Note: the PDK is modified. The flow below ran on IHP SG13G2 with a modified .lib file, in which the cells' delays, pin capacitances and power were randomly rescaled. The results are therefore not those of the original IHP SG13G2. The other PDK files (.lef, .gds, wire RC) are unchanged.

--- src/rtl/fp64_to_int_pipe.sv ---
// rtl/fp64_to_int_pipe.sv - three-stage IEEE-754 binary64 to integer converter, per-beat rounding mode
module fp64_to_int_pipe #(
  parameter int OUT_WIDTH  = 64,
  parameter int SIGNED_OUT = 1
) (
  input  logic                 clk,
  input  logic                 rst,
  input  logic                 a_tvalid,
  input  logic [63:0]          a_tdata,
  input  logic [1:0]           a_tuser,
  output logic                 a_tready,
  output logic                 result_tvalid,
  output logic [OUT_WIDTH-1:0] result_tdata,
  output logic [2:0]           result_tuser,
  input  logic                 result_tready
);

  localparam logic [1:0] RM_RNE = 2'b00;
  localparam logic [1:0] RM_RTN = 2'b10;
  localparam logic [1:0] RM_RTP = 2'b11;

  // Largest magnitude allowed for each sign before saturating.
  localparam logic [64:0] LIM_POS = (SIGNED_OUT != 0) ? ((65'd1 << (OUT_WIDTH-1)) - 65'd1)
                                                      : ((65'd1 << OUT_WIDTH) - 65'd1);
  localparam logic [64:0] LIM_NEG = (SIGNED_OUT != 0) ? (65'd1 << (OUT_WIDTH-1)) : 65'd0;
  localparam logic [OUT_WIDTH-1:0] MAX_VAL = (SIGNED_OUT != 0) ? {1'b0, {(OUT_WIDTH-1){1'b1}}}
                                                               : {OUT_WIDTH{1'b1}};
  localparam logic [OUT_WIDTH-1:0] MIN_VAL = (SIGNED_OUT != 0) ? {1'b1, {(OUT_WIDTH-1){1'b0}}}
                                                               : {OUT_WIDTH{1'b0}};

  localparam logic [10:0] EXP_BIG    = 11'd1087;
  localparam logic [10:0] EXP_SMALL  = 11'd1022;
  localparam logic [10:0] EXP_SHIFT0 = 11'd1086;

  logic w_en;
  assign w_en     = result_tready | ~result_tvalid;
  assign a_tready = w_en;

  logic        r1_valid;
  logic        r1_sign;
  logic        r1_nan;
  logic [10:0] r1_exp;
  logic [52:0] r1_mant;
  logic [1:0]  r1_mode;

  always_ff @(posedge clk) begin
    if (rst) begin
      r1_valid <= 1'b0;
    end else if (w_en) begin
      r1_valid <= a_tvalid;
      r1_sign  <= a_tdata[63];
      r1_exp   <= a_tdata[62:52];
      r1_mant  <= {|a_tdata[62:52], a_tdata[51:0]};
      r1_nan   <= (&a_tdata[62:52]) & (|a_tdata[51:0]);
      r1_mode  <= a_tuser;
    end
  end

  // Hidden bit sits at bit 127; shifting right by (63 - e) lands it at bit 64+e, so
  // [127:64] is the integer part, bit 63 the guard and [62:0] the sticky field.
  logic [10:0]  w_shamt;
  logic [127:0] w_shifted;
  logic         w_big;
  logic         w_small;
  logic [63:0]  w_int;
  logic         w_guard;
  logic         w_sticky;

  assign w_shamt   = EXP_SHIFT0 - r1_exp;
  assign w_shifted = {r1_mant, 75'd0} >> w_shamt;
  assign w_big     = (r1_exp >= EXP_BIG);
  assign w_small   = (r1_exp < EXP_SMALL);

  always_comb begin
    w_int    = w_shifted[127:64];
    w_guard  = w_shifted[63];
    w_sticky = |w_shifted[62:0];
    if (w_big || w_small) begin
      w_int    = 64'd0;
      w_guard  = 1'b0;
      w_sticky = w_small & (|r1_mant);
    end
  end

  logic        r2_valid;
  logic        r2_sign;
  logic        r2_nan;
  logic        r2_big;
  logic [1:0]  r2_mode;
  logic [63:0] r2_int;
  logic        r2_guard;
  logic        r2_sticky;

  always_ff @(posedge clk) begin
    if (rst) begin
      r2_valid <= 1'b0;
    end else if (w_en) begin
      r2_valid  <= r1_valid;
      r2_sign   <= r1_sign;
      r2_nan    <= r1_nan;
      r2_big    <= w_big;
      r2_mode   <= r1_mode;
      r2_int    <= w_int;
      r2_guard  <= w_guard;
      r2_sticky <= w_sticky;
    end
  end

  logic                 w_inc;
  logic [64:0]          w_mag;
  logic                 w_ovf;
  logic [OUT_WIDTH-1:0] w_trunc;
  logic [OUT_WIDTH-1:0] w_conv;

  always_comb begin
    w_inc = 1'b0;
    case (r2_mode)
      RM_RNE:  w_inc = r2_guard & (r2_sticky | r2_int[0]);
      RM_RTN:  w_inc = r2_sign & (r2_guard | r2_sticky);
      RM_RTP:  w_inc = ~r2_sign & (r2_guard | r2_sticky);
      default: w_inc = 1'b0;
    endcase
  end

  // Saturation is judged on the rounded magnitude so -2^(N-1) stays representable.
  assign w_mag   = {1'b0, r2_int} + {64'd0, w_inc};
  assign w_ovf   = r2_big | (r2_sign ? (w_mag > LIM_NEG) : (w_mag > LIM_POS));
  assign w_trunc = w_mag[OUT_WIDTH-1:0];
  assign w_conv  = r2_sign ? (OUT_WIDTH'(0) - w_trunc) : w_trunc;

  always_ff @(posedge clk) begin
    if (rst) begin
      result_tvalid <= 1'b0;
      result_tdata  <= '0;
      result_tuser  <= 3'b000;
    end else if (w_en) begin
      result_tvalid <= r2_valid;
      if (r2_valid) begin
        if (r2_nan) begin
          result_tdata <= MAX_VAL;
          result_tuser <= 3'b100;
        end else if (w_ovf) begin
          result_tdata <= r2_sign ? MIN_VAL : MAX_VAL;
          result_tuser <= 3'b010;
        end else begin
          result_tdata <= w_conv;
          result_tuser <= {2'b00, r2_guard | r2_sticky};
        end
      end
    end
  end

endmodule

--- config.mk ---
export PLATFORM = ihp-sg13g2
export DESIGN_NAME = fp64_to_int_pipe
export DESIGN_NICKNAME = d
export VERILOG_FILES = /design/src/rtl/fp64_to_int_pipe.sv
export SDC_FILE = /design/constraint.sdc
export NUM_CORES = 1
export LEC_CHECK = 0
export ABC_AREA = 1
export BUFFER_PORTS_ARGS = -buffer_cell sg13g2_buf_2
export CAP_MARGIN = 30
export CORE_UTILIZATION = 42
export CTS_BUF_LIST = sg13g2_buf_2
export DETAILED_ROUTE_END_ITERATION = 7
export LIB_FILES = /design/modified/sg13g2_stdcell_typ_1p20V_25C.lib
export PLACE_DENSITY = 0.56
export SKIP_LAST_GASP = 1
export SLEW_MARGIN = 20
export SYNTH_ARGS = -nofsm -noshare
export SYNTH_HDL_FRONTEND = slang
export SYNTH_SLANG_ARGS = --single-unit
--- constraint.sdc ---
create_clock -name clk -period 2.85 [get_ports clk]
set_input_delay 0.57 -clock clk [delete_from_list [all_inputs] [get_ports clk]]
set_output_delay 0.57 -clock clk [all_outputs]
set_load 0.05 [all_outputs]
--- ihp-sg13g2_excerpts/config.mk ---
# Some lines of ihp-sg13g2/config.mk
# A value set with ?= is a default, which the design's own settings replace.
export DONT_USE_CELLS += \
sg13g2_lgcp_1 \
sg13g2_sighold \
sg13g2_slgcp_1 \
sg13g2_dfrbp_2
export IO_PLACER_V ?= Metal2
export IO_PLACER_H ?= Metal3
export MIN_ROUTING_LAYER    ?= Metal2
export MAX_ROUTING_LAYER    ?= Metal5
--- ihp-sg13g2_excerpts/tech.lef ---
# Some lines of ihp-sg13g2/lef/sg13g2_tech.lef
LAYER Metal1
  TYPE ROUTING ;
  DIRECTION HORIZONTAL ;
  PITCH 0.42 ;
  WIDTH 0.16 ;
END Metal1
LAYER Metal2
  TYPE ROUTING ;
  DIRECTION VERTICAL ;
  PITCH 0.48 ;
  WIDTH 0.20 ;
END Metal2
LAYER Metal3
  TYPE ROUTING ;
  DIRECTION HORIZONTAL ;
  PITCH 0.42 ;
  WIDTH 0.20 ;
END Metal3
LAYER Metal4
  TYPE ROUTING ;
  DIRECTION VERTICAL ;
  PITCH 0.48 ;
  WIDTH 0.20 ;
END Metal4
LAYER Metal5
  TYPE ROUTING ;
  DIRECTION HORIZONTAL ;
  PITCH 0.42 ;
  WIDTH 0.20 ;
END Metal5
# Some lines of ihp-sg13g2/lef/sg13g2_stdcell.lef
SITE CoreSite
  CLASS CORE ;
  SIZE 0.48 BY 3.78 ;
END CoreSite
--- ihp-sg13g2_excerpts/setRC.tcl ---
# Some lines of ihp-sg13g2/setRC.tcl
# Resistance in kohm and capacitance in pF, per um of wire. Final timing uses extracted values instead.
set_layer_rc -layer Metal2 -resistance 2.53519E-03 -capacitance 1.69121E-04
set_layer_rc -layer Metal3 -resistance 1.54329E-03 -capacitance 1.82832E-04
set_layer_rc -layer Metal4 -resistance 6.31424E-04 -capacitance 1.66454E-04
set_layer_rc -layer Metal5 -resistance 6.84051E-04 -capacitance 8.57431E-05
set_wire_rc -signal -resistance 2.07259E-03 -capacitance 1.73072E-04
set_wire_rc -clock -resistance 2.48603E-03 -capacitance 1.44812E-04
--- ihp-sg13g2_excerpts/modified/cells.lib ---
/* Modified .lib (not the original IHP SG13G2 values) */
/* An excerpt, not the whole library; the values are the modified ones that the flow read. Cells:
   for some kinds of gate, the type with the most total area after synthesis of the first run. Some
   cells of the worst setup path after synthesis of the first run are included. Some of that path's
   arcs have their delay table, with only the index points near the path's slews and loads. The
   other tables are samples, cut to their first index points. Other cells, attributes and tables are
   omitted. */
/* /design/modified/sg13g2_stdcell_typ_1p20V_25C.lib (modified) */
library (sg13g2_stdcell_typ_1p20V_25C) {
  delay_model : table_lookup;
  capacitive_load_unit (1,pf);
  leakage_power_unit : "1pW";
  time_unit : "1ns";
  voltage_unit : "1V";
  input_threshold_pct_fall : 50;
  input_threshold_pct_rise : 50;
  nom_voltage : 1.2;
  output_threshold_pct_fall : 50;
  output_threshold_pct_rise : 50;
  slew_lower_threshold_pct_fall : 20;
  slew_lower_threshold_pct_rise : 20;
  slew_upper_threshold_pct_fall : 80;
  slew_upper_threshold_pct_rise : 80;
  power_lut_template (POWER_7x7ds1) {
    variable_1 : input_transition_time;
    variable_2 : total_output_net_capacitance;
  }
  lu_table_template (TIMING_DELAY_7x7ds1) {
    variable_1 : input_net_transition;
    variable_2 : total_output_net_capacitance;
  }
  power_lut_template (passive_POWER_7x1ds1) {
    variable_1 : input_transition_time;
  }
  cell (sg13g2_a21oi_1) {
    area : 9.072;
    cell_leakage_power : 151.11;
    pin (Y) {
      direction : "output";
      function : "!((A1*A2)+B1)";
      timing () {
        related_pin : "A1";
        timing_sense : negative_unate;
        timing_type : combinational;
        cell_rise (TIMING_DELAY_7x7ds1) {
          index_1 ("0.0186, 0.0966, 0.174");
          index_2 ("0.001, 0.0234");
          values ( \
            "0.073649, 0.280564", \
            "0.114057, 0.331524", \
            "0.136176, 0.37437" \
          );
        }
      }
    }
    pin (A1) {
      direction : "input";
      capacitance : 0.00265225;
    }
    pin (A2) {
      direction : "input";
      capacitance : 0.00268355;
    }
    pin (B1) {
      direction : "input";
      capacitance : 0.0025329;
    }
  }
  cell (sg13g2_and2_1) {
    area : 9.072;
    cell_leakage_power : 125.225;
    pin (X) {
      direction : "output";
      function : "(A*B)";
      timing () {
        related_pin : "A";
        timing_sense : positive_unate;
        timing_type : combinational;
        cell_rise (TIMING_DELAY_7x7ds1) {
          index_1 ("0.0186, 0.0966");
          index_2 ("0.001, 0.0234, 0.039");
          values ( \
            "0.0669605, 0.136433, 0.180573", \
            "0.0994721, 0.169927, 0.213991" \
          );
        }
      }
    }
    pin (A) {
      direction : "input";
      capacitance : 0.00226288;
    }
    pin (B) {
      direction : "input";
      capacitance : 0.00225715;
    }
  }
  cell (sg13g2_buf_1) {
    area : 7.2576;
    cell_leakage_power : 102.595;
    pin (X) {
      direction : "output";
      function : "A";
    }
    pin (A) {
      direction : "input";
      capacitance : 0.00190125;
    }
  }
  cell (sg13g2_buf_8) {
    area : 23.5872;
    pin (X) {
      direction : "output";
      function : "A";
      timing () {
        related_pin : "A";
        timing_sense : positive_unate;
        timing_type : combinational;
        cell_fall (TIMING_DELAY_7x7ds1) {
          index_1 ("0.0186, 0.0966, 0.174");
          index_2 ("0.001, 0.1872, 0.312");
          values ( \
            "0.0554759, 0.113154, 0.144586", \
            "0.0881742, 0.146917, 0.178402", \
            "0.109945, 0.170592, 0.202089" \
          );
        }
      }
    }
    pin (A) {
      direction : "input";
      capacitance : 0.00719526;
    }
  }
  cell (sg13g2_dfrbpq_1) {
    area : 48.9888;
    cell_leakage_power : 398.202;
    pin (Q) {
      direction : "output";
      function : "IQ";
      timing () {
        related_pin : "CLK";
        timing_sense : non_unate;
        timing_type : rising_edge;
        cell_fall (TIMING_DELAY_7x7ds1) {
          index_1 ("0.0186, 0.0966");
          index_2 ("0.001, 0.0234, 0.039");
          values ( \
            "0.138857, 0.188206, 0.219358", \
            "0.172705, 0.222168, 0.253443" \
          );
        }
      }
    }
    pin (CLK) {
      direction : "input";
      capacitance : 0.00249271;
      internal_power () {
        rise_power (passive_POWER_7x1ds1) {
          index_1 ("0.0186, 0.0966");
          values ( \
            "0.0112677, 0.0108737" \
          );
        }
      }
    }
    pin (D) {
      direction : "input";
      capacitance : 0.00127766;
    }
    pin (RESET_B) {
      direction : "input";
      capacitance : 0.00457799;
    }
    ff (IQ,IQN) {
      clear : "RESET_B'";
      clocked_on : "CLK";
      next_state : "D";
    }
  }
  cell (sg13g2_inv_1) {
    area : 5.4432;
    cell_leakage_power : 61.7431;
    pin (Y) {
      direction : "output";
      function : "!(A)";
    }
    pin (A) {
      direction : "input";
      capacitance : 0.00240866;
    }
  }
  cell (sg13g2_inv_4) {
    area : 10.8864;
    pin (Y) {
      direction : "output";
      function : "!(A)";
      timing () {
        related_pin : "A";
        timing_sense : negative_unate;
        timing_type : combinational;
        cell_rise (TIMING_DELAY_7x7ds1) {
          index_1 ("0.0186, 0.0966");
          index_2 ("0.001, 0.0936");
          values ( \
            "0.0220572, 0.111421", \
            "0.0410071, 0.167408" \
          );
        }
      }
    }
    pin (A) {
      direction : "input";
      capacitance : 0.00942572;
    }
  }
  cell (sg13g2_mux2_1) {
    area : 18.144;
    cell_leakage_power : 165.047;
    pin (X) {
      direction : "output";
      function : "(!S*A0)+(S*A1)";
      timing () {
        related_pin : "A0";
        timing_sense : positive_unate;
        timing_type : combinational;
        cell_rise (TIMING_DELAY_7x7ds1) {
          index_1 ("0.0186, 0.0966");
          index_2 ("0.001, 0.0234, 0.039");
          values ( \
            "0.120532, 0.228273, 0.295996", \
            "0.174713, 0.282962, 0.350832" \
          );
        }
      }
    }
    pin (A0) {
      direction : "input";
      capacitance : 0.00261372;
    }
    pin (A1) {
      direction : "input";
      capacitance : 0.00271153;
    }
    pin (S) {
      direction : "input";
      capacitance : 0.00474729;
    }
  }
  cell (sg13g2_nand2_1) {
    area : 7.2576;
    cell_leakage_power : 84.4954;
    pin (Y) {
      direction : "output";
      function : "!(A*B)";
      timing () {
        related_pin : "B";
        timing_sense : negative_unate;
        timing_type : combinational;
        cell_rise (TIMING_DELAY_7x7ds1) {
          index_1 ("0.0186, 0.0966, 0.174");
          index_2 ("0.001, 0.0234");
          values ( \
            "0.0246256, 0.0839204", \
            "0.04858, 0.12413", \
            "0.0613222, 0.156333" \
          );
        }
      }
      internal_power () {
        related_pin : "B";
        rise_power (POWER_7x7ds1) {
          index_1 ("0.0186, 0.0966");
          index_2 ("0.001, 0.0234");
          values ( \
            "0.00203324, 0.00218702", \
            "0.00187423, 0.00204513" \
          );
        }
      }
    }
    pin (A) {
      direction : "input";
      capacitance : 0.00227988;
    }
    pin (B) {
      direction : "input";
      capacitance : 0.00235271;
    }
  }
  cell (sg13g2_nand3_1) {
    area : 9.072;
    pin (Y) {
      direction : "output";
      function : "!(A*B*C)";
      timing () {
        related_pin : "A";
        timing_sense : negative_unate;
        timing_type : combinational;
        cell_fall (TIMING_DELAY_7x7ds1) {
          index_1 ("0.0186, 0.0966, 0.174");
          index_2 ("0.001, 0.0234, 0.039");
          values ( \
            "0.0408545, 0.167626, 0.254175", \
            "0.0645612, 0.201885, 0.288927", \
            "0.0796389, 0.234666, 0.32343" \
          );
        }
      }
      timing () {
        related_pin : "C";
        timing_sense : negative_unate;
        timing_type : combinational;
        cell_fall (TIMING_DELAY_7x7ds1) {
          index_1 ("0.0186, 0.0966");
          index_2 ("0.001, 0.0234");
          values ( \
            "0.0531505, 0.179037", \
            "0.0770904, 0.2081" \
          );
        }
      }
    }
    pin (A) {
      direction : "input";
      capacitance : 0.00227502;
    }
    pin (B) {
      direction : "input";
      capacitance : 0.0023775;
    }
    pin (C) {
      direction : "input";
      capacitance : 0.00235354;
    }
  }
  cell (sg13g2_nor2_1) {
    area : 7.2576;
    cell_leakage_power : 83.7527;
    pin (Y) {
      direction : "output";
      function : "!(A+B)";
    }
    pin (A) {
      direction : "input";
      capacitance : 0.00231092;
    }
    pin (B) {
      direction : "input";
      capacitance : 0.00221849;
    }
  }
  cell (sg13g2_nor2_2) {
    area : 10.8864;
    pin (Y) {
      direction : "output";
      function : "!(A+B)";
      timing () {
        related_pin : "B";
        timing_sense : negative_unate;
        timing_type : combinational;
        cell_rise (TIMING_DELAY_7x7ds1) {
          index_1 ("0.0186, 0.0966");
          index_2 ("0.001, 0.0234");
          values ( \
            "0.0307503, 0.098324", \
            "0.0510691, 0.13191" \
          );
        }
      }
    }
    pin (A) {
      direction : "input";
      capacitance : 0.00441052;
    }
    pin (B) {
      direction : "input";
      capacitance : 0.00425928;
    }
  }
  cell (sg13g2_o21ai_1) {
    area : 9.072;
    cell_leakage_power : 131.706;
    pin (Y) {
      direction : "output";
      function : "!((A1+A2)*B1)";
      timing () {
        related_pin : "A1";
        timing_sense : negative_unate;
        timing_type : combinational;
        cell_rise (TIMING_DELAY_7x7ds1) {
          index_1 ("0.0186, 0.0966");
          index_2 ("0.001, 0.0234, 0.039");
          values ( \
            "0.0942465, 0.315314, 0.466687", \
            "0.134441, 0.361005, 0.512778" \
          );
        }
      }
      internal_power () {
        related_pin : "B1";
        rise_power (POWER_7x7ds1) {
          index_1 ("0.0186, 0.0966");
          index_2 ("0.001, 0.0234");
          values ( \
            "0.00132913, 0.00173218", \
            "0.00120876, 0.00154695" \
          );
        }
      }
    }
    pin (A1) {
      direction : "input";
      capacitance : 0.00266352;
    }
    pin (A2) {
      direction : "input";
      capacitance : 0.00263907;
    }
    pin (B1) {
      direction : "input";
      capacitance : 0.00253561;
    }
  }
  cell (sg13g2_or2_1) {
    area : 9.072;
    cell_leakage_power : 104.554;
    pin (X) {
      direction : "output";
      function : "(A+B)";
      timing () {
        related_pin : "A";
        timing_sense : positive_unate;
        timing_type : combinational;
        cell_rise (TIMING_DELAY_7x7ds1) {
          index_1 ("0.0186, 0.0966");
          index_2 ("0.001, 0.0234, 0.039");
          values ( \
            "0.0569304, 0.123564, 0.167432", \
            "0.0944657, 0.161628, 0.205549" \
          );
        }
      }
    }
    pin (A) {
      direction : "input";
      capacitance : 0.00244406;
    }
    pin (B) {
      direction : "input";
      capacitance : 0.00227415;
    }
  }
  cell (sg13g2_tiehi) {
    area : 7.2576;
    cell_leakage_power : 42.9689;
    pin (L_HI) {
      direction : "output";
      function : "1";
    }
  }
  cell (sg13g2_xnor2_1) {
    area : 14.5152;
    cell_leakage_power : 231.773;
    pin (Y) {
      direction : "output";
      function : "!(A^B)";
      timing () {
        related_pin : "A";
        timing_sense : non_unate;
        timing_type : combinational;
        cell_rise (TIMING_DELAY_7x7ds1) {
          index_1 ("0.0186, 0.0966");
          index_2 ("0.001, 0.0234");
          values ( \
            "0.084314, 0.288943", \
            "0.127004, 0.338804" \
          );
        }
      }
    }
    pin (A) {
      direction : "input";
      capacitance : 0.00500339;
    }
    pin (B) {
      direction : "input";
      capacitance : 0.0045286;
    }
  }
}
Results with the modified .lib:
==> After elaboration in Yosys (flattened, before gate mapping) <==
Cells that the tools add are included.
{ "classes": {"n_reduce_logical": 9, "n_addsub": 3, "mux": 9, "shifts": 1, "bitwise_logic": 12, "n_eq_ne": 2, "n_lt_le_gt_ge": 4} }
{ "ops": {"columns": ["operator", "n"], "rows": [
  ["$mux 64", 4],
  ["$shr 128x11->128", 1],
  ["$add 64x1->65", 1],
  ["$gt 65x63->1 const B", 1],
  ["$gt 65x64->1 const B", 1],
  ["$sub 1x64->64 const A", 1],
  ["$reduce_or 63->1", 1],
  ["$reduce_or 53->1", 1],
  ["$reduce_or 52->1", 1],
  ["$ge 11x11->1 const B", 1],
  ["$lt 11x10->1 const B", 1],
  ["$reduce_and 11->1", 1],
  ["$reduce_or 11->1", 1],
  ["$sub 11x11->11 const A", 1],
  ["$and 1x1->1", 5],
  ["$eq 2x2->1 const B", 2],
  ["$or 1x1->1", 4],
  ["$reduce_and 2->1", 2],
  ["$mux 3", 1],
  ["$not 1->1", 3],
  ["$pmux 1 s3", 1],
  ["$logic_not 2->1", 1],
  ["$mux 1", 2],
  ["$mux 2", 1],
  ["$logic_or 1x1->1", 1]
]} }
{ "totals": {"word_cells": 57, "ff_bits": 209, "output_inout_bits": 69, "inputBits": 70} }

==> Depth between registers and ports, before layout <==
Gate-level depths: netlist of the first run.
{ "logic_depth": {"word_depth": 9, "depth_mapped": 39, "mapped_depth_nobuf": 35} }

==> Least setup slack after synthesis of the first run <==
OpenSTA, ideal clock, no wires.
{ "synth_path": {"kind": "flip-flop to flip-flop", "startpoint": "register r2_sign", "endpoint": "register result_tuser[0]", "stages_incl_launch_ff": 38, "arrival_ns": 2.411, "required_ns": 2.743, "period_less_slack_ns": 2.519, "path_buffers": 10, "path_slack_ns": 0.331, "setup_time_ns": 0.107, "path_cell_list": "dfrbpq_1 buf_8 inv_4 buf_8 nand2_1 nand2_1 nand2_2 nand2_2 nand4_1 buf_4 nor3_2 nand4_1 nor3_2 buf_8 nand3_1 buf_2 nor2_2 buf_8 [2 not listed] nor2b_2 buf_4 nand2_2 nor2_2 nor2_2 inv_2 nand2_2 inv_1 nand3_1 nor2_1 nand3_1 nand2_2 nand2_2 buf_8 buf_8 nor3_2 nor2_1 nor2_2"} }
{ "synth_between": {"elab_chain_cells": 9, "word_cells_on_any_way": 11, "cone_classes": "add/sub (1); order compare (2); mux (4); bitwise (4)"} }
{ "synth_lines": {"columns": ["element", "line_no", "text"], "rows": [
  ["start, declared", "86", "logic r2_sign;"],
  ["start signal, assigned", "99", "r2_sign <= r1_sign;"],
  ["$not 1->1", "120", "RM_RTP: w_inc = ~r2_sign & (r2_guard | r2_sticky);"],
  ["$and 1x1->1", "120", null],
  ["$pmux 1 s3", "117", "case (r2_mode)"],
  ["$add 64x1->65", "126", "assign w_mag = {1'b0, r2_int} + {64'd0, w_inc};"],
  ["$gt 65x63->1 / $gt 65x64->1 (equally long branches)", "127", "assign w_ovf = r2_big | (r2_sign ? (w_mag > LIM_NEG) : (w_mag > LIM_POS));"],
  ["$mux 1 *", "127", null],
  ["$or 1x1->1 *", "127", null],
  ["$mux 2 *", "142", "end else if (w_ovf) begin"],
  ["$mux 3 *", "139", "if (r2_nan) begin"],
  ["end signal, assigned", "147", "result_tuser <= {2'b00, r2_guard | r2_sticky};"],
  ["end, declared", "14", "output logic [2:0] result_tuser,"]
]} }
Every way passes the cells marked *; elsewhere a longest branch is shown, timed or not.
A chain may end at the register's enable or synchronous reset.

==> Final worst setup path of the first run <==
{ "layout_path": {"startpoint": "register r2_int[0]", "endpoint": "register result_tdata[27]"} }
{ "layout_between": {"elab_chain_cells": 9, "word_cells_on_any_way": 12, "cone_classes": "add/sub (2); order compare (2); mux (5); bitwise (3)"} }
{ "layout_lines": {"columns": ["element", "line_no", "text"], "rows": [
  ["start, declared", "90", "logic [63:0] r2_int;"],
  ["start signal, assigned", "103", "r2_int <= w_int;"],
  ["$or 1x1->1", "118", "RM_RNE: w_inc = r2_guard & (r2_sticky | r2_int[0]);"],
  ["$and 1x1->1", "118", null],
  ["$pmux 1 s3", "117", null],
  ["$add 64x1->65 *", "126", null],
  ["$gt 65x63->1 / $gt 65x64->1 (equally long branches)", "127", null],
  ["$mux 1", "127", null],
  ["$or 1x1->1", "127", null],
  ["$mux 64 *", "142", null],
  ["$mux 64 *", "139", null],
  ["end signal, assigned", "143", "result_tdata <= r2_sign ? MIN_VAL : MAX_VAL;"],
  ["end signal, assigned", "146", "result_tdata <= w_conv;"],
  ["end, declared", "13", "output logic [OUT_WIDTH-1:0] result_tdata,"]
]} }
Marks and branches as above.

==> Use of the excerpt's cells after synthesis of the first run <==
{ "synth_cell_usage": {"columns": ["cell", "n", "total_area_um2"], "rows": [
  ["dfrbpq_1", 209, 10238.7],
  ["nand2_1", 808, 5864.1],
  ["nand3_1", 408, 3701.4],
  ["o21ai_1", 222, 2014.0],
  ["nor2_1", 210, 1524.1],
  ["buf_1", 182, 1320.9],
  ["inv_1", 177, 963.4],
  ["xnor2_1", 40, 580.6],
  ["buf_8", 17, 401.0],
  ["nor2_2", 34, 370.1],
  ["mux2_1", 20, 362.9],
  ["a21oi_1", 25, 226.8],
  ["and2_1", 19, 172.4],
  ["inv_4", 2, 21.8],
  ["or2_1", 1, 9.1],
  ["tiehi", 1, 7.3],
  ["other types (18)", 384, 4087.8],
  ["total", 2759, 31866.3]
]} }

==> Slew, load and delay along the worst setup path after synthesis of the first run <==
OpenSTA, ideal clock, no wires.
{ "synth_path_start": {"kind": "flip-flop to flip-flop", "launch_clk_at_ns": 0.0000} }
{ "synth_arcs": {"columns": ["cell", "pins", "edges", "input_transition_ns", "fanout", "load_pF", "arc_delay_ns", "t_out_ns"], "rows": [
  ["dfrbpq_1", "CLK->Q", "rise->fall", 0.0000, 1, 0.0071, 0.1442, 0.1442],
  ["buf_8", "A->X", "fall->fall", 0.0287, 3, 0.0186, 0.0652, 0.2093],
  ["inv_4", "A->Y", "fall->rise", 0.0202, 1, 0.0073, 0.0286, 0.2379],
  ["buf_8", "A->X", "rise->rise", 0.0206, 9, 0.0336, 0.0612, 0.2992],
  ["nand2_1", "A->Y", "rise->fall", 0.0266, 1, 0.0023, 0.0352, 0.3344],
  ["nand2_1", "B->Y", "fall->rise", 0.0254, 1, 0.0045, 0.0362, 0.3706],
  ["nand2_2", "A->Y", "rise->fall", 0.0305, 2, 0.0066, 0.0406, 0.4112],
  ["nand2_2", "A->Y", "fall->rise", 0.0335, 3, 0.0069, 0.0308, 0.4420],
  ["nand4_1", "A->Y", "rise->fall", 0.0354, 1, 0.0030, 0.0732, 0.5151],
  ["buf_4", "A->X", "fall->fall", 0.0687, 5, 0.0130, 0.0835, 0.5986],
  ["nor3_2", "C->Y", "fall->rise", 0.0236, 5, 0.0116, 0.0951, 0.6938],
  ["nand4_1", "A->Y", "rise->fall", 0.1100, 3, 0.0104, 0.1542, 0.8480],
  ["[14 not listed]", null, null, null, null, null, null, null],
  ["nand2_2", "B->Y", "rise->fall", 0.0331, 3, 0.0072, 0.0482, 1.8225],
  ["inv_1", "A->Y", "fall->rise", 0.0339, 1, 0.0023, 0.0374, 1.8599],
  ["nand3_1", "A->Y", "rise->fall", 0.0277, 1, 0.0022, 0.0502, 1.9101],
  ["nor2_1", "B->Y", "fall->rise", 0.0439, 1, 0.0024, 0.0512, 1.9613],
  ["nand3_1", "C->Y", "rise->fall", 0.0437, 1, 0.0043, 0.0799, 2.0412],
  ["nand2_2", "A->Y", "fall->rise", 0.0604, 5, 0.0140, 0.0492, 2.0904],
  ["nand2_2", "A->Y", "rise->fall", 0.0430, 1, 0.0071, 0.0451, 2.1355],
  ["buf_8", "A->X", "fall->fall", 0.0353, 6, 0.0424, 0.0754, 2.2109],
  ["buf_8", "A->X", "fall->fall", 0.0280, 10, 0.0378, 0.0708, 2.2817],
  ["nor3_2", "C->Y", "fall->rise", 0.0263, 1, 0.0023, 0.0538, 2.3356],
  ["nor2_1", "B->Y", "rise->fall", 0.0522, 1, 0.0042, 0.0395, 2.3750],
  ["nor2_2", "B->Y", "fall->rise", 0.0370, 1, 0.0013, 0.0364, 2.4114]
]} }
{ "synth_path_end": {"arrival_ns": 2.4114, "required_ns": 2.7426, "path_slack_ns": 0.3312} }

Results with the modified .lib:
==> flow_metrics.tcl, run 1 <==
set metrics [dict create \
    groute.usage.overall 0.0987 \
    min_from "r1_valid$_SDFFE_PP0P_" \
    slowest_delay_ns 0.18 \
    hold_end "r2_valid$_SDFFE_PP0P_" \
    cp.required_ns 3.14 \
    synth_top_area_share 0.321 \
    yosys_register_bits 209 \
    nets 3474 \
    yosysSeqAreaShare 0.321 \
    routed_wl_um 74700 \
    htree_levels 3 \
    final_common_cell "nand2_1" \
    min_path_cells 2 \
    timing.critical_path.mode_cell "nand2_2" \
    std_cell_rows 72 \
    syn2layout_area_growth_pct 17.5 \
    setup.worst_path.class "reg2reg" \
    synthTopCellsByArea "dfrbpq_1, nand2_1, nand3_1" \
    cts_root_buf "buf_2" \
    tightest_slew_ns 0.486 \
    crit_path_start_kind "flop" \
    drive_gt1_frac 0.145 \
    r2r_start "r2_int[0]$_SDFFCE_PP0P_" \
    yosysTopAreaCell "dfrbpq_1" \
    cts_buffer_depth 3 \
    die_h_um 310 \
    cts_buffers 65 \
    slew_viol_final 0 \
    dr.first_iter.drc_count 1123 \
    cp_slowest_cell "dfrbpq_2" \
    yosys_warnings 1 \
    vias 18900 \
    start_util 0.426 \
    cap_violations 0 \
    wl_per_cell_um 21.8 \
    r2r_end "result_tdata[27]$_SDFFE_PP0P_" \
    firstDrtPassIters 5 \
    grt_pass1_vias 19100 \
    cts.sinks 209 \
    cts_tree "done" \
    dieArea_um2 96400 \
    p_leak_nw 1890 \
    die_w_um 310 \
    clk_latency_ns 0.44 \
    hold_path.class "reg2reg" \
    utilization 0.500 \
    min_period_ns 2.78 \
    drtAntennaViolNets 0 \
    core_um2 74900 \
    cp-end-kind "flop" \
    finalSetupViolations 0 \
    tapcell.inserted 0 \
    hpwlAfterDp_um 62600 \
    portBuffers 138 \
    layout_common_cells "nand2_1, nand3_1, buf_1" \
    ir_drop_uv 9930 \
    hold-worst-slack_ns 0.282 \
    io_pins 139 \
    grt_pass1_wl_um 117000 \
    cp.arrival_ns 3.07 \
    synth_ff_type "dfrbpq_1" \
    synth_cell_types 34 \
    drc_errors 0 \
    syn_area_um2 31900 \
    power_per_cell_area_nw_per_um2 221 \
    cts_hold_buf 0 \
    status "finished clean" \
    avgSynthCellArea_um2 11.5 \
    finalHoldViolCount 0 \
    synthCells 2759 \
    antenna_found_initial 1 \
    via_per_inst 5.53 \
    cts.reportedPaths.clkPinSlew_ns 0.05 \
    post-route-period-util 0.975 \
    gp_congestion 0.507 \
    grt_max_degree 9 \
    gr-total-overflow 0 \
    rsz0062_at_grt "true" \
    max_slew_margin 0.806 \
    fmax_mhz 360 \
    ff2ff_setup_slack_ns 0.07 \
    ff2ff_path_depth 31 \
    diodes 0 \
    fin_skew_ns 0.0407 \
    cp_max_fo 6 \
    fanout_violations 0 \
]
## power by group
| group | internal [mW] | total [mW] | switching (mW) |
|---|---|---|---|
| Clock | 0.406 | 1.12 | 0.717 |
| Sequential | 4.28 | 4.37 | 0.0853 |
| Combinational | 1.09 | 2.79 | 1.70 |
| Total | 5.78 | 8.28 | 2.50 |
## critical path, delay by kind of cell (launching register included)
kind	cells	cell delay (ns)
buf+inv	9	0.66
simple gates	22	1.81
flops	1	0.18
## worst max-delay path by stage
stage	end	slack, ns	cells past startpoint	start
3_3_place_gp	r2_sticky$_DFFE_PP_	-0.23	34	r1_exp[1]$_DFFE_PP_
2_1_floorplan	result_tuser[0]$_SDFFE_PP0P_	0.33	37	r2_sign$_DFFE_PP_
5_1_grt	result_tdata[37]$_SDFFE_PP0P_	-0.21	31	r2_int[0]$_SDFFCE_PP0P_
3_5_place_dp	r2_sticky$_DFFE_PP_	-0.27	34	r1_exp[1]$_DFFE_PP_
4_1_cts	r2_sticky$_DFFE_PP_	-0.02	32	r1_exp[1]$_DFFE_PP_
6_report	result_tdata[27]$_SDFFE_PP0P_	0.07	31	r2_int[0]$_SDFFCE_PP0P_
## layout make-up
cell class,instances,area (µm²)
multi-input combinational,2116,18700
tie,209,1520
clock buffer,65,590
fill,4844,37400
sequential,209,10200
clock inverter,23,140
timing repair buffer,618,5190
inverter,185,1060
## what timing repair did
action,in CTS,in global routing
pin swaps,0,33
hold endpoints to repair,0,0
gates resized for setup,4,146
setup buffers,2,42
setup endpoints to repair,8,69
gates cloned,0,0
## cell usage after synthesis (5+ instances only)
cell and n:
nand2_2 28, nand2b_1 49, o21ai_1 222, dfrbpq_1 209, nor2b_2 36, nor2_1 210, buf_8 17, inv_1 177
xor2_1 9, and2_1 19, nor3_1 80, nand2_1 808, inv_2 5, a21oi_1 25, nor2_2 34, nor2b_1 40
nand4_1 36, buf_1 182, nor4_1 34, buf_4 27, xnor2_1 40, nor3_2 8, buf_2 22, nand3_1 408
mux2_1 20
## cell families after synthesis
| family | Yosys count | share of synthesized area |
|---|---|---|
| xor gates and xnor gates | 49 | 0.0223 |
| muxes | 20 | 0.0114 |
| other | 1 | 0.000228 |
| DFF | 209 | 0.321 |
| and+or+nand+nor | 1798 | 0.468 |
| buffers and inverters | 433 | 0.105 |
| AOI/OAI and AO/OA | 249 | 0.0711 |
## stage by stage
step / TNS [ns] / instance area, µm² / power [mW] / setup WS [ns] / instances
global placement: -0.226 / 35600 / 6.97 / -0.226 / 3295
finish: 0 / 37500 / 8.28 / 0.0716 / 3425
floorplan: 0 / 33400 / 6.22 / 0.331 / 2967
CTS: -0.0235 / 36300 / 8.11 / -0.0235 / 3385
detailed placement: -0.278 / 35600 / 7.00 / -0.271 / 3295
global route: -9.71 / 37500 / 8.81 / -0.208 / 3425
## routing by layer
metal	track usage	vias to the layer above	share of wire	routed length, µm
Metal5	0	-	0.00024	18
Metal4	0.00417	2	0.043	3190
Metal3	0.155	394	0.43	32100
Metal2	0.245	8410	0.53	39400
Metal1	-	10100	-	-
## sequential cells by signal, summed over array words and instances, names as in the netlist, 2 cells and up
signal / count
r1_exp: 11
r1_mant: 53
r1_mode: 2
r2_int: 64
r2_mode: 2
result_tdata: 64
result_tuser: 3
(Power assumes the default switching activity.)
==> run 2, diff against run 1 <==
clock period = 2.9 ns   (was 2.85 ns; I/O delays follow)
Results with the modified .lib:
==> flow_metrics.tcl, run 2 (synthesis gave the netlist of run 1 again) <==
set metrics [dict create \
    hold_path.class "reg2reg" \
    grt_pass1_vias 18600 \
    power_per_cell_area_nw_per_um2 221 \
    cp.required_ns 3.19 \
    cts.sinks 209 \
    hpwlAfterDp_um 62000 \
    grt_pass1_wl_um 114000 \
    cp_max_fo 7 \
    cts_buffer_depth 3 \
    seqPwrFrac 0.534 \
    syn2layout_area_growth_pct 14.2 \
    drt-metal2-wl_um 38800 \
    core_um2 74900 \
    fin_skew_ns 0.0302 \
    fin_setup_tns_ns 0 \
    cts_tree "done" \
    crit_start "r2_mode[1]$_DFFE_PP_" \
    die_h_um 310 \
    layout_common_cells "nand2_1, nand3_1, buf_1" \
    routed_wl_um 73700 \
    p_leak_nw 1930 \
    wl_metal3_um 32000 \
    portBuffers 138 \
    cts.reportedPaths.clkPinSlew_ns 0.04 \
    grt_max_degree 9 \
    drtAntennaViolNets 0 \
    pre_cts_slack_ns -0.0627 \
    cp-end-kind "flop" \
    p_int_mw 5.60 \
    wl_per_cell_um 22.0 \
    htree_levels 3 \
    antenna_found_initial 1 \
    die_w_um 310 \
    std_cell_rows 72 \
    worst_slack_ns 0.128 \
    post-route-period-util 0.956 \
    cts_root_buf "buf_2" \
    tightest_slew_ns 0.518 \
    drive_gt1_frac 0.124 \
    cp_slowest_cell "nand3_1" \
    clkPwrFrac 0.141 \
    wl_metal4_um 3000 \
    netSwitchingFraction 0.303 \
    groute.usage.overall 0.0973 \
    finalHoldViolCount 0 \
    slowest_delay_ns 0.18 \
    setup.worst_path.class "reg2reg" \
    ff2ff_path_depth 29 \
    hold-worst-slack_ns 0.272 \
    comb_power_share 0.325 \
    r2r_end "result_tuser[0]$_SDFFE_PP0P_" \
    timing.critical_path.mode_cell "nor2_2" \
    slew_viol_final 0 \
    fillCellCount 4880 \
    firstDrtPassIters 5 \
    nets 3398 \
    start_util 0.426 \
    rsz0062_at_grt "true" \
    clk_latency_ns 0.42 \
    fmax_mhz 361 \
    drc_errors 0 \
    largest_registers "r2_int: 64 flops, result_tdata: 64 flops, r1_mant: 53 flops" \
    max_slew_margin 0.793 \
    min_path_cells 2 \
    cts_hold_buf 0 \
    finalSetupViolations 0 \
    dieArea_um2 96400 \
    status "finished clean" \
    total_power_mw 8.03 \
    fanout_violations 0 \
    gr-total-overflow 0 \
    crit_path_start_kind "flop" \
    diodes 0 \
    p_sw_mw 2.44 \
    vias 18700 \
    crit_end "result_tuser[0]$_SDFFE_PP0P_" \
    gp_congestion 0.509 \
    io_pins 139 \
    final_common_cell "nand2_1" \
    cap_violations 0 \
    ir_drop_uv 6130 \
    ff2ff_setup_slack_ns 0.13 \
    tapcell.inserted 0 \
    via_per_inst 5.58 \
    r2r_start "r2_mode[1]$_DFFE_PP_" \
    cts_buffers 65 \
    dr.first_iter.drc_count 1085 \
    cp.arrival_ns 3.07 \
    min_period_ns 2.77 \
]
[run 2: changes by cell type in the layout (fill, tap and decap cells not counted), moves of 4 or more]
cell | previous run | this run
buf_1 | 406 | 357
nor3_1 | 45 | 75
nor3_2 | 43 | 13
buf_2 | 257 | 237
buf_8 | 17 | 6
nor2b_1 | 19 | 29
nor2b_2 | 57 | 47
buf_4 | 1 | 7
inv_1 | 189 | 195
nand2_1 | 793 | 798
nand2_2 | 43 | 38
nor2_1 | 195 | 199
nor2_2 | 49 | 45
[run 2: through the flow]
| stage | util | instance area, µm² | cells |
|---|---|---|---|
| after floorplan | - | 33400 | 2967 |
| after global placement | 0.469 | 35100 | 3232 |
| after detailed placement | 0.469 | 35100 | 3232 |
| after CTS | 0.479 | 35900 | 3327 |
| after global routing | 0.486 | 36400 | 3354 |
| final | 0.486 | 36400 | 3354 |
[run 2: critical path: cells and delay by family (launching register included)]
family / cells / cell delay, ns
flip-flops: 1 / 0.17
AND/OR/NAND/NOR: 23 / 1.97
buffers and inverters: 6 / 0.54
[run 2: area by class of cell]
class	count	area [µm²]	share of cell area
clock inverter	28	171	0.00469
timing repair buffer	542	4390	0.121
inverter	185	1050	0.0289
multi-input combinational	2116	18400	0.506
tie	209	1520	0.0417
clock buffer	65	590	0.0162
sequential	209	10200	0.281
[run 2: worst min path at each step]
stage	start	end	slack, ns
after global placement	r2_valid$_SDFFE_PP0P_	r2_valid$_SDFFE_PP0P_	0.26
after CTS	a_tdata[3]	r1_mant[3]$_DFFE_PP_	0.27
after floorplan	r1_valid$_SDFFE_PP0P_	r1_valid$_SDFFE_PP0P_	0.25
after detailed placement	r2_valid$_SDFFE_PP0P_	r2_valid$_SDFFE_PP0P_	0.26
final	r2_valid$_SDFFE_PP0P_	r2_valid$_SDFFE_PP0P_	0.27
after global routing	a_tdata[5]	r1_mant[5]$_DFFE_PP_	0.23
[run 2: per-layer routing]
metal   track usage  part of all wire  vias up
Metal5            0           0.00035        -
Metal4      0.00118             0.041        6
Metal3        0.153              0.43      434
Metal2        0.244              0.53     8282
Metal1            -                 -     9984
[run 2: power by group through the flow]
| stage | clock network, mW | logic [mW] | registers [mW] |
|---|---|---|---|
| 2_1_floorplan | 0 | 1.72 | 4.40 |
| 3_3_place_gp | 0 | 2.47 | 4.34 |
| 3_5_place_dp | 0 | 2.50 | 4.34 |
| 4_1_cts | 1.15 | 2.52 | 4.29 |
| 5_1_grt | 1.31 | 2.94 | 4.31 |
| 6_report | 1.13 | 2.61 | 4.29 |
[run 2: timing repair]
| action | CTS | global route |
|---|---|---|
| pin swaps | 1 | 32 |
| gates resized for setup | 1 | 71 |
| setup buffers | 2 | 27 |
| endpoints found under the setup margin | 39 | 68 |
==> run 3, diff against run 2 <==
PLACE_DENSITY = 0.68   (was 0.56)
SLEW_MARGIN = default   (was 20)
Results with the modified .lib:
==> flow_metrics.tcl, run 3 (synthesis gave the netlist of run 1 again) <==
set metrics [dict create \
    cts_buffer_depth 3 \
    fanout_violations 0 \
    rsz0062_at_grt "true" \
    drtAntennaViolNets 0 \
    crit_start "r2_int[0]$_SDFFCE_PP0P_" \
    max_slew_margin 0.790 \
    multi_input_area_um2 18700 \
    nets 3358 \
    drive_gt1_frac 0.142 \
    start_util 0.426 \
    portBuffers 138 \
    io_pins 139 \
    hpwlAfterDp_um 61000 \
    syn2layout_area_growth_pct 14.8 \
    cp.arrival_ns 3.22 \
    cp_slowest_cell "dfrbpq_2" \
    slew_viol_final 0 \
    slowest_delay_ns 0.18 \
    core_um2 74900 \
    cp_max_fo 8 \
    cts_root_buf "buf_2" \
    routed_wl_um 72800 \
    r2r_end "result_tdata[4]$_SDFFE_PP0P_" \
    cap_violations 0 \
    cp.required_ns 3.19 \
    tapcell.inserted 0 \
    hold_end "r2_int[13]$_SDFFCE_PP0P_" \
    p_leak_nw 1940 \
    layout_common_cells "nand2_1, nand3_1, buf_1" \
    firstDrtPassIters 5 \
    ff2ff_setup_slack_ns -0.03 \
    vias 18900 \
    wl_per_cell_um 21.9 \
    dieArea_um2 96400 \
    gp_congestion 0.531 \
    setup.worst_path.class "reg2reg" \
    fillCellCount 4764 \
    r2r_start "r2_int[0]$_SDFFCE_PP0P_" \
    crit_path_start_kind "flop" \
    cts.reportedPaths.clkPinSlew_ns 0.04 \
    clk_latency_ns 0.43 \
    via_per_inst 5.68 \
    power_per_cell_area_nw_per_um2 221 \
    cts_tree "done" \
    post-route-period-util 1.01 \
    die_w_um 310 \
    grt_pass1_wl_um 114000 \
    groute.usage.overall 0.0957 \
    total_power_mw 8.09 \
    timing.critical_path.mode_cell "nor2_2" \
    status "finished with violations" \
    dr.first_iter.drc_count 1228 \
    cts.sinks 209 \
    utilization 0.489 \
    final_common_cell "nand2_1" \
    drc_errors 0 \
    pre_cts_slack_ns 0.00187 \
    finalSetupViolations 25 \
    min_from "r2_int[13]$_SDFFCE_PP0P_" \
    grt_max_degree 9 \
    finalHoldViolCount 0 \
    ff2ff_path_depth 28 \
    diodes 0 \
    worst_slack_ns -0.0263 \
    antenna_found_initial 1 \
    min_path_cells 2 \
    htree_levels 3 \
    violations "setup timing" \
    tightest_slew_ns 0.527 \
    cts_hold_buf 0 \
    die_h_um 310 \
    cp-end-kind "flop" \
    ir_drop_uv 11000 \
    std_cell_rows 72 \
    fmax_mhz 342 \
    fin_skew_ns 0.0438 \
    min_period_ns 2.93 \
    final-seq-area_um2 10300 \
    largest_registers "r2_int: 64 flops, result_tdata: 64 flops, r1_mant: 53 flops" \
    cts_buffers 64 \
    gr-total-overflow 0 \
    hold_path.class "reg2reg" \
    grt_pass1_vias 18900 \
]
==> run 3: metal layers <==
layer   vias up  routed length (µm)  share of wire  global-route usage
Metal5        -                  48        0.00066                   0
Metal4        8                3350          0.046             0.00193
Metal3      554               33300           0.46               0.159
Metal2     8390               36100           0.50               0.228
Metal1     9921                   -              -                   -
==> run 3: cell type report <==
class,instances,area share
tie cells,209,0.0415
multi-input cells,2116,0.511
clock buffers,65,0.0161
flip-flops and latches,209,0.280
clock inverters,33,0.00570
inverters,185,0.0287
repair buffers,503,0.117
==> run 3: how the worst max path moves through the flow <==
stage,end,cells after the start
2_1_floorplan,result_tuser[0]$_SDFFE_PP0P_,37
6_report,result_tdata[4]$_SDFFE_PP0P_,28
5_1_grt,result_tdata[3]$_SDFFE_PP0P_,28
3_3_place_gp,result_tdata[61]$_SDFFE_PP0P_,24
4_1_cts,result_tdata[4]$_SDFFE_PP0P_,31
3_5_place_dp,result_tdata[61]$_SDFFE_PP0P_,30
==> run 3: report_power, final <==
group | switching [mW] | total [mW] | internal, mW
sequential | 0.0884 | 4.30 | 4.21
combinational | 1.65 | 2.66 | 1.02
clock | 0.717 | 1.13 | 0.411
==> run 3: per-stage QoR <==
stage / setup TNS [ns] / cell area [µm²] / hold slack (ns) / std cells
2_1_floorplan: 0 / 33400 / 0.253 / 2967
3_3_place_gp: 0 / 34700 / 0.262 / 3186
3_5_place_dp: 0 / 34700 / 0.270 / 3186
4_1_cts: 0 / 35600 / 0.277 / 3287
5_1_grt: -16.56 / 36600 / 0.230 / 3320
6_report: -0.201 / 36600 / 0.283 / 3320
==> run 3: what timing repair did <==
action | 4_1_cts | 5_1_grt
pin swaps | 1 | 37
resized for setup | 0 | 141
setup buffers | 3 | 34
endpoints found under the setup margin | 9 | 68
cloned | 0 | 0
hold endpoints to repair | 0 | 0
==> run 3: critical path, delay by kind of cell, from the launching register on <==
kind | cells | cell delay [ns]
and+or+nand+nor | 23 | 2.20
buffers and inverters | 5 | 0.41
DFF | 1 | 0.18
